===== src/rtl/uart_parity_engine.sv =====
// uart_parity_engine: TX parity generation with frame-error injection, RX parity check with saturating error count.
module uart_parity_engine #(
  parameter int DATA_W = 8,
  parameter int CNT_W  = 8,
  parameter int INJ_W  = 4
) (
  input  logic              CLK,
  input  logic              RST,
  input  logic              par_en,
  input  logic [1:0]        par_mode,
  input  logic              tx_load,
  input  logic [DATA_W-1:0] tx_data,
  output logic              tx_par,
  output logic              tx_par_vld,
  input  logic              inj_req,
  input  logic [INJ_W-1:0]  inj_num,
  output logic              inj_busy,
  output logic              inj_done,
  input  logic              rx_valid,
  input  logic [DATA_W-1:0] rx_data,
  input  logic              rx_par,
  output logic              rx_err,
  output logic [CNT_W-1:0]  err_cnt,
  input  logic              cnt_clr
);
  typedef enum logic [1:0] {IDLE, ARMED, FINISH} state_t;
  state_t             state_q, state_d;
  logic [INJ_W-1:0]   rem_q, rem_d;
  logic               tx_par_q, tx_par_d, tx_par_vld_q, tx_par_vld_d;
  logic               inj_busy_q, inj_busy_d, inj_done_q, inj_done_d;
  logic               rx_err_q, rx_err_d;
  logic [CNT_W-1:0]   err_cnt_q, err_cnt_d;
  logic               corrupt;

  function automatic logic par_f(input logic [DATA_W-1:0] d, input logic [1:0] m);
    return m[1] ? ~m[0] : (^d ^ m[0]);
  endfunction

  always_comb begin
    corrupt      = state_q == ARMED && tx_load && par_en;
    tx_par_vld_d = tx_load;
    tx_par_d     = tx_load ? (par_en & (par_f(tx_data, par_mode) ^ corrupt)) : tx_par_q;
    state_d      = state_q;
    rem_d        = rem_q;
    inj_done_d   = 1'b0;
    if (state_q == IDLE && inj_req && inj_num != '0) begin
      state_d = ARMED;
      rem_d   = inj_num;
    end else if (corrupt) begin
      rem_d = rem_q - 1'b1;
      if (rem_q == INJ_W'(1)) begin
        state_d    = FINISH;
        inj_done_d = 1'b1;
      end
    end else if (state_q == FINISH) begin
      state_d = IDLE;
    end
    inj_busy_d = state_d != IDLE;
    // the clear wins over a coincident increment, but the error pulse still fires
    rx_err_d   = rx_valid && par_en && (rx_par != par_f(rx_data, par_mode));
    err_cnt_d  = cnt_clr ? '0 : (rx_err_d && err_cnt_q != '1) ? err_cnt_q + 1'b1 : err_cnt_q;
  end

  always_ff @(posedge CLK or negedge RST) begin
    if (!RST) begin
      state_q      <= IDLE;
      rem_q        <= '0;
      tx_par_q     <= 1'b0;
      tx_par_vld_q <= 1'b0;
      inj_busy_q   <= 1'b0;
      inj_done_q   <= 1'b0;
      rx_err_q     <= 1'b0;
      err_cnt_q    <= '0;
    end else begin
      state_q      <= state_d;
      rem_q        <= rem_d;
      tx_par_q     <= tx_par_d;
      tx_par_vld_q <= tx_par_vld_d;
      inj_busy_q   <= inj_busy_d;
      inj_done_q   <= inj_done_d;
      rx_err_q     <= rx_err_d;
      err_cnt_q    <= err_cnt_d;
    end
  end

  assign tx_par     = tx_par_q;
  assign tx_par_vld = tx_par_vld_q;
  assign inj_busy   = inj_busy_q;
  assign inj_done   = inj_done_q;
  assign rx_err     = rx_err_q;
  assign err_cnt    = err_cnt_q;
endmodule


===== config.mk =====
export PLATFORM = asap7
export DESIGN_NAME = uart_parity_engine
export DESIGN_NICKNAME = d
export VERILOG_FILES = /design/src/rtl/uart_parity_engine.sv
export SDC_FILE = /design/constraint.sdc
export NUM_CORES = 1
export LEC_CHECK = 0
export BUFFER_PORTS_ARGS = -buffer_cell BUFx2_ASAP7_75t_R
export CORE_ASPECT_RATIO = 1.75
export CORE_MARGIN = 1
export CORE_UTILIZATION = 40
export CORNER = WC
export DETAILED_ROUTE_END_ITERATION = 8
export PLACE_DENSITY_LB_ADDON = 0.25
export SLEW_MARGIN = 20
export SYNTH_ARGS = -nofsm -noshare
export SYNTH_HDL_FRONTEND = slang
export SYNTH_SLANG_ARGS = --single-unit

===== constraint.sdc =====
# times in ps, capacitances in fF
create_clock -name CLK -period 580 [get_ports CLK]
set_clock_uncertainty 15 [all_clocks]
set_input_delay 29 -clock CLK [delete_from_list [all_inputs] [get_ports CLK]]
set_output_delay 29 -clock CLK [all_outputs]
set_load 5 [all_outputs]

==> flow_summary.json, run 1 <==
{
  "dpl_cell_area_um2": 22.9,
  "nets": 225,
  "syn_to_final_growth_pct": 38.7,
  "dp_hpwl_um": 297,
  "ys_seq_area_share_pct": 40.9,
  "netlist_area_um2": 17.6,
  "utilization_pct": 57.0,
  "critPathLaunchType": "flip-flop",
  "cts_made_buffers": 3,
  "drt-total-wl_um": 345,
  "die_area_um2": 75.7,
  "gp_congestion": 0.491,
  "cp_num_buf_inv": 0,
  "antenna_cells": 0,
  "path_clk_slew_ps": 53,
  "reg2reg_from": "err_cnt[3]",
  "synthCells": 120,
  "worstSetupEndpointType": "flip-flop",
  "fin_ws_ps": 79.5,
  "clock_latency_ps": 68,
  "cp_common_cell": "OR5x1",
  "ys_types": 25,
  "clockRootBuffer": "BUFx2",
  "dp_cells": 238,
  "rsz0062_at_grt": "no",
  "first_pass_iters": 3,
  "synth_area_leaders": "DFFASRHQNx1 41%, XNOR2x2 14%, INVx1 5.0%",
  "rr_worst_depth": 7,
  "wl_m2_um": 98,
  "clockBufferDepth": 2,
  "yosys.area.top_type_share_pct": 40.9,
  "wl_per_cell_um": 1.34,
  "cts_tree": "done",
  "clock_sinks": 19,
  "r2r-end": "err_cnt[2]",
  "synth_warnings": 1,
  "leakage_nw": 242,
  "whs_endpoint": "inj_busy",
  "fin_cells": 258,
  "grt_start_max_net_pins": 20,
  "critPathRequiredTime_ps": 608,
  "timing.hold.ws_ps": 7.05,
  "dr_total_vias": 1285,
  "crit_fanout": 4,
  "slew_violations": 0,
  "grt_pass1_vias": 1394,
  "cp_cell_sequence": "OR5x1, OR2x2, NOR3x2, OR5x1, AOI21x1, AO21x1, OA211x2",
  "die_h_um": 10.8,
  "finalPower_mw": 0.100,
  "dieWidth_um": 7.02,
  "worst_path_max_delay_cell": "DFFASRHQNx1",
  "outcome": "finished clean",
  "m4_length_um": 25,
  "pwr_density_cell_mw_per_mm2": 4110,
  "port_buffers": 42,
  "fin_setup_tns_ps": 0,
  "hold_start": "inj_req",
  "finalHoldViolCount": 0,
  "grtUsageTotal_pct": 6.09,
  "rows": 32,
  "whs_path_depth": 3,
  "initial_core_util_pct": 41.1,
  "cp_top_family": "simple AND/OR/NAND/NOR gates",
  "ys_ff_latch": 19,
  "relSlewSlack_pct": 60.5,
  "postRouteAntennaNets": 0,
  "post-place-ws_ps": 87.6,
  "rrSetupSlack_ps": 79,
  "final_layout_size_suffix_gt1_share_pct": 49.0,
  "min_period_ps": 501,
  "drcViolationCount": 0,
  "worstSetupPathType": "reg2reg",
  "core_um2": 42.9,
  "peakVddDrop_uv": 1660,
  "drt-initial-drc-count": 4,
  "finalSetupViolCount": 0,
  "fin_area_um2": 24.5,
  "crit_arrival_ps": 529,
  "cap_violations": 0,
  "wl_m3_um": 196,
  "crit_path_max_incr_delay_ps": 117,
  "num_io_pins": 43,
  "viasPerCell": 4.98,
  "final_cell_mix": "61 x BUFx2, 20 x INVx1, 19 x DFFASRHQNx1, 19 x TIEHIx1, 15 x XNOR2x2",
  "htree_levels": 1,
  "overflow": 0,
  "tightest_slew_ps": 127,
  "hold_path_class": "in2reg",
  "fmax_ghz": 2.00,
  "final_common_cell": "BUFx2",
  "yosys.area.top_type": "DFFASRHQNx1",
  "grt_pass1_wl_um": 587,
  "fin_crit_sh_pct": 86.3,
  "syn_area_per_cell_um2": 0.147
}
[worst min-delay path, cell delays in order]
cell and delay, ps:
BUFx2 23, AND4x1 32, OR2x2 38
[kinds of logic after synthesis]
kind of cell | share of synthesized area, %
buf+inv | 7.69
xor+xnor | 20.5
simple gates | 17.9
other cells | 0.248
flops | 40.9
compound gates | 12.8
[layer usage]
metal	GRT usage (%)	share of wire, %
M4	2.30	7.2
M5	3.18	7.0
M7	0	0
M2	9.85	28
M6	0	0
M3	14.2	57
[where the power goes]
group | total, mW | switching, mW | internal [mW]
registers | 0.0375 | 0.00534 | 0.0322
clock network | 0.0195 | 0.00966 | 0.00982
logic | 0.0434 | 0.0193 | 0.0239
[worst max-delay path by stage]
stage / slack [ps] / end / cells after the start / start
CTS: 81 / err_cnt[2] / 7 / err_cnt[3]
global placement: 95 / err_cnt[1] / 7 / err_cnt[0]
global route: 68 / err_cnt[2] / 7 / err_cnt[3]
detailed placement: 88 / err_cnt[1] / 7 / err_cnt[3]
finish: 79 / err_cnt[2] / 7 / err_cnt[3]
floorplan: 89 / err_cnt[2] / 8 / err_cnt[0]
[synthesized netlist by cell type]
| cell | number |
|---|---|
| XNOR2x1 | 5 |
| AND3x1 | 2 |
| OR5x1 | 3 |
| INVx1 | 20 |
| AO21x1 | 6 |
| OA21x2 | 1 |
| OR3x1 | 2 |
| XOR2x2 | 1 |
| XNOR2x2 | 15 |
| NAND2x1 | 2 |
| AOI21x1 | 3 |
| TIEHIx1 | 1 |
| NOR3x2 | 1 |
| OA211x2 | 6 |
| AND2x2 | 6 |
| DFFASRHQNx1 | 19 |
| BUFx2 | 3 |
| AND5x1 | 1 |
| OR4x1 | 4 |
| OR2x2 | 3 |
| OAI21x1 | 5 |
| NOR2x1 | 3 |
| XOR2x1 | 1 |
| BUFx3 | 3 |
| AND4x1 | 4 |
[sequential cells by signal, summed over array words and instances (netlist names)]
signal and flops:
err_cnt 8, inj_busy 1, inj_done 1, rem_q 4, rx_err 1, state_q 2
tx_par 1, tx_par_vld 1
[area by class of cell]
cell class,instances,area (um^2)
clock buffers,4,0.423
fillers,250,18.5
inverters,20,0.875
multi-input cells,74,9.03
flip-flops and latches,19,7.20
well taps,64,1.87
tie cells,19,0.831
repair buffers,58,4.23
[repair_timing]
item,in CTS,in global routing
resized for setup,0,0
hold buffers,15,1
setup buffers,0,0
hold endpoints to repair,28,1
No activity file was read; power rests on OpenSTA's default activity.
==> run 2: changes to the inputs <==
Settings changed: ABC_CLOCK_PERIOD_IN_PS from default to 580, PLACE_DENSITY_LB_ADDON 0.25 to 0.15.
==> run 2 against run 1 <==
Effect of this change:
- clock power barely moved
- fmax rose by 0.53%
- the flow now finishes with violations (hold timing)
- largest cell class unchanged
- sequential power rose by 1%
- worst hold slack got worse by 8.3 ps
- critical path depth did not move
- design area fell by 0.60%
- worst setup slack improved by 2.6 ps
- combinational power barely moved
- wire length rose by 1.4%
==> flow_summary.json, run 2 (synthesized netlist as in run 1, its figures left out) <==
{
  "critPathLaunchType": "flip-flop",
  "dp_hpwl_um": 295,
  "cts_made_buffers": 3,
  "timing.hold.ws_ps": -1.24,
  "rr_worst_depth": 7,
  "wl_per_cell_um": 1.37,
  "grtUsageTotal_pct": 6.13,
  "crit_fanout": 5,
  "gp_congestion": 0.513,
  "final_cell_mix": "59 x BUFx2, 20 x INVx1, 19 x DFFASRHQNx1, 19 x TIEHIx1, 15 x XNOR2x2",
  "worstSetupEndpointType": "flip-flop",
  "wl_m2_um": 101,
  "fmax_ghz": 2.01,
  "port_buffers": 42,
  "cts_tree": "done",
  "dr_total_vias": 1286,
  "core_um2": 42.9,
  "hold_path_class": "in2async",
  "switchingPower_mw": 0.0344,
  "clock_sinks": 19,
  "switching_share_pct": 34.2,
  "clockRootBuffer": "BUFx2",
  "worstSetupPathType": "reg2reg",
  "first_pass_iters": 2,
  "die_area_um2": 75.7,
  "crit_path_max_incr_delay_ps": 118,
  "finalSetupViolCount": 0,
  "m4_usage_pct": 1.86,
  "rsz0062_at_grt": "no",
  "critPathRequiredTime_ps": 607,
  "syn_to_final_growth_pct": 37.9,
  "endpoint": "err_cnt[5]",
  "pwr_density_cell_mw_per_mm2": 4140,
  "cp_cell_sequence": "OR5x1, OR2x2, NOR3x2, OR5x1, AND2x2, OAI21x1, OA211x2",
  "clockBufferDepth": 2,
  "clock_latency_ps": 69,
  "use_m2_pct": 9.91,
  "slew_violations": 0,
  "die_h_um": 10.8,
  "m4_length_um": 24,
  "top_usage_layer": "M3",
  "final_layout_size_suffix_gt1_share_pct": 48.4,
  "p_int_mw": 0.0659,
  "viasPerCell": 5.02,
  "dieWidth_um": 7.02,
  "postRouteAntennaNets": 0,
  "rrSetupSlack_ps": 82,
  "fin_crit_sh_pct": 85.8,
  "crit_start": "err_cnt[0]",
  "initial_core_util_pct": 41.1,
  "clkPwrFrac_pct": 19.4,
  "grt_pass1_wl_um": 592,
  "worst_path_max_delay_cell": "DFFASRHQNx1",
  "finalHoldViolCount": 11,
  "peakVddDrop_uv": 2270,
  "antenna_cells": 0,
  "leakage_nw": 239,
  "grt_start_max_net_pins": 20,
  "cp_common_cell": "OR5x1",
  "power.share.combinational_pct": 42.9,
  "crit_arrival_ps": 525,
  "r2r-end": "err_cnt[5]",
  "wl_m3_um": 200,
  "drt-total-wl_um": 350,
  "outcome": "finished, violations left",
  "overflow": 0,
  "path_clk_slew_ps": 55,
  "drt-initial-drc-count": 10,
  "drcViolationCount": 0,
  "relSlewSlack_pct": 60.3,
  "num_io_pins": 43,
  "rows": 32,
  "final_common_cell": "BUFx2",
  "postCtsResizedCells": 0,
  "nets": 223,
  "min_period_ps": 498,
  "groute.layer.m3.usage_pct": 14.7,
  "htree_levels": 1,
  "tightest_slew_ps": 127,
  "reg2reg_from": "err_cnt[0]",
  "seqPwrFrac_pct": 37.7,
  "cap_violations": 0,
  "grt_pass1_vias": 1393,
  "largest_reg_flops": 8,
  "fin_setup_tns_ps": 0,
  "violations": "hold timing"
}
[run 2: worst max-delay path: cells and delay by family (launching register included)]
kind | cells | cell delay [ps]
simple gates | 5 | 277
compound gates | 2 | 61
flops | 1 | 118
[run 2: final cells by class]
class | instances | area (um^2)
tie | 19 | 0.831
sequential | 19 | 7.20
multi-input combinational | 74 | 9.03
fill | 253 | 18.6
tap | 64 | 1.87
clock buffer | 4 | 0.423
timing repair buffer | 56 | 4.08
inverter | 20 | 0.875
[run 2: how the worst min path moves through the flow]
stage          startpoint          to  slack, ps  cells past startpoint
5_1_grt               RST  err_cnt[0]          2                      3
6_report              RST  err_cnt[0]         -1                      3
2_1_floorplan         RST  err_cnt[0]        -14                      0
3_3_place_gp      tx_load  tx_par_vld         28                      1
3_5_place_dp      tx_load  tx_par_vld         28                      1
4_1_cts           cnt_clr  err_cnt[7]        0.7                      4
[run 2: metal layers]
| metal | vias up | share of wire, % |
|---|---|---|
| M7 | - | 0 |
| M6 | 0 | 0 |
| M5 | 0 | 6.6 |
| M4 | 31 | 6.9 |
| M3 | 75 | 57 |
| M2 | 674 | 29 |
| M1 | 506 | - |
[run 2: power groups by stage]
stage	clock (mW)	combinational, mW	sequential (mW)
3_5_place_dp	0	0.0418	0.0387
4_1_cts	0.0196	0.0431	0.0379
2_1_floorplan	0	0.0349	0.0375
3_3_place_gp	0	0.0415	0.0384
5_1_grt	0.0206	0.0455	0.0384
6_report	0.0195	0.0432	0.0379
[run 2: metrics by stage]
stage	cells	total power [mW]	cell area, um^2	setup WS (ps)	utilization [%]
2_1_floorplan	138	0.0724	18.4	89.3	-
3_3_place_gp	238	0.0799	22.9	96.0	53.3
3_5_place_dp	238	0.0805	22.9	87.4	53.3
4_1_cts	254	0.101	24.2	84.7	56.3
5_1_grt	256	0.105	24.3	69.9	56.6
6_report	256	0.101	24.3	82.1	56.6
[run 2: what timing repair did]
| item | CTS | global route |
|---|---|---|
| setup buffers | 0 | 0 |
| hold buffers | 12 | 2 |
| hold endpoints to repair | 27 | 2 |
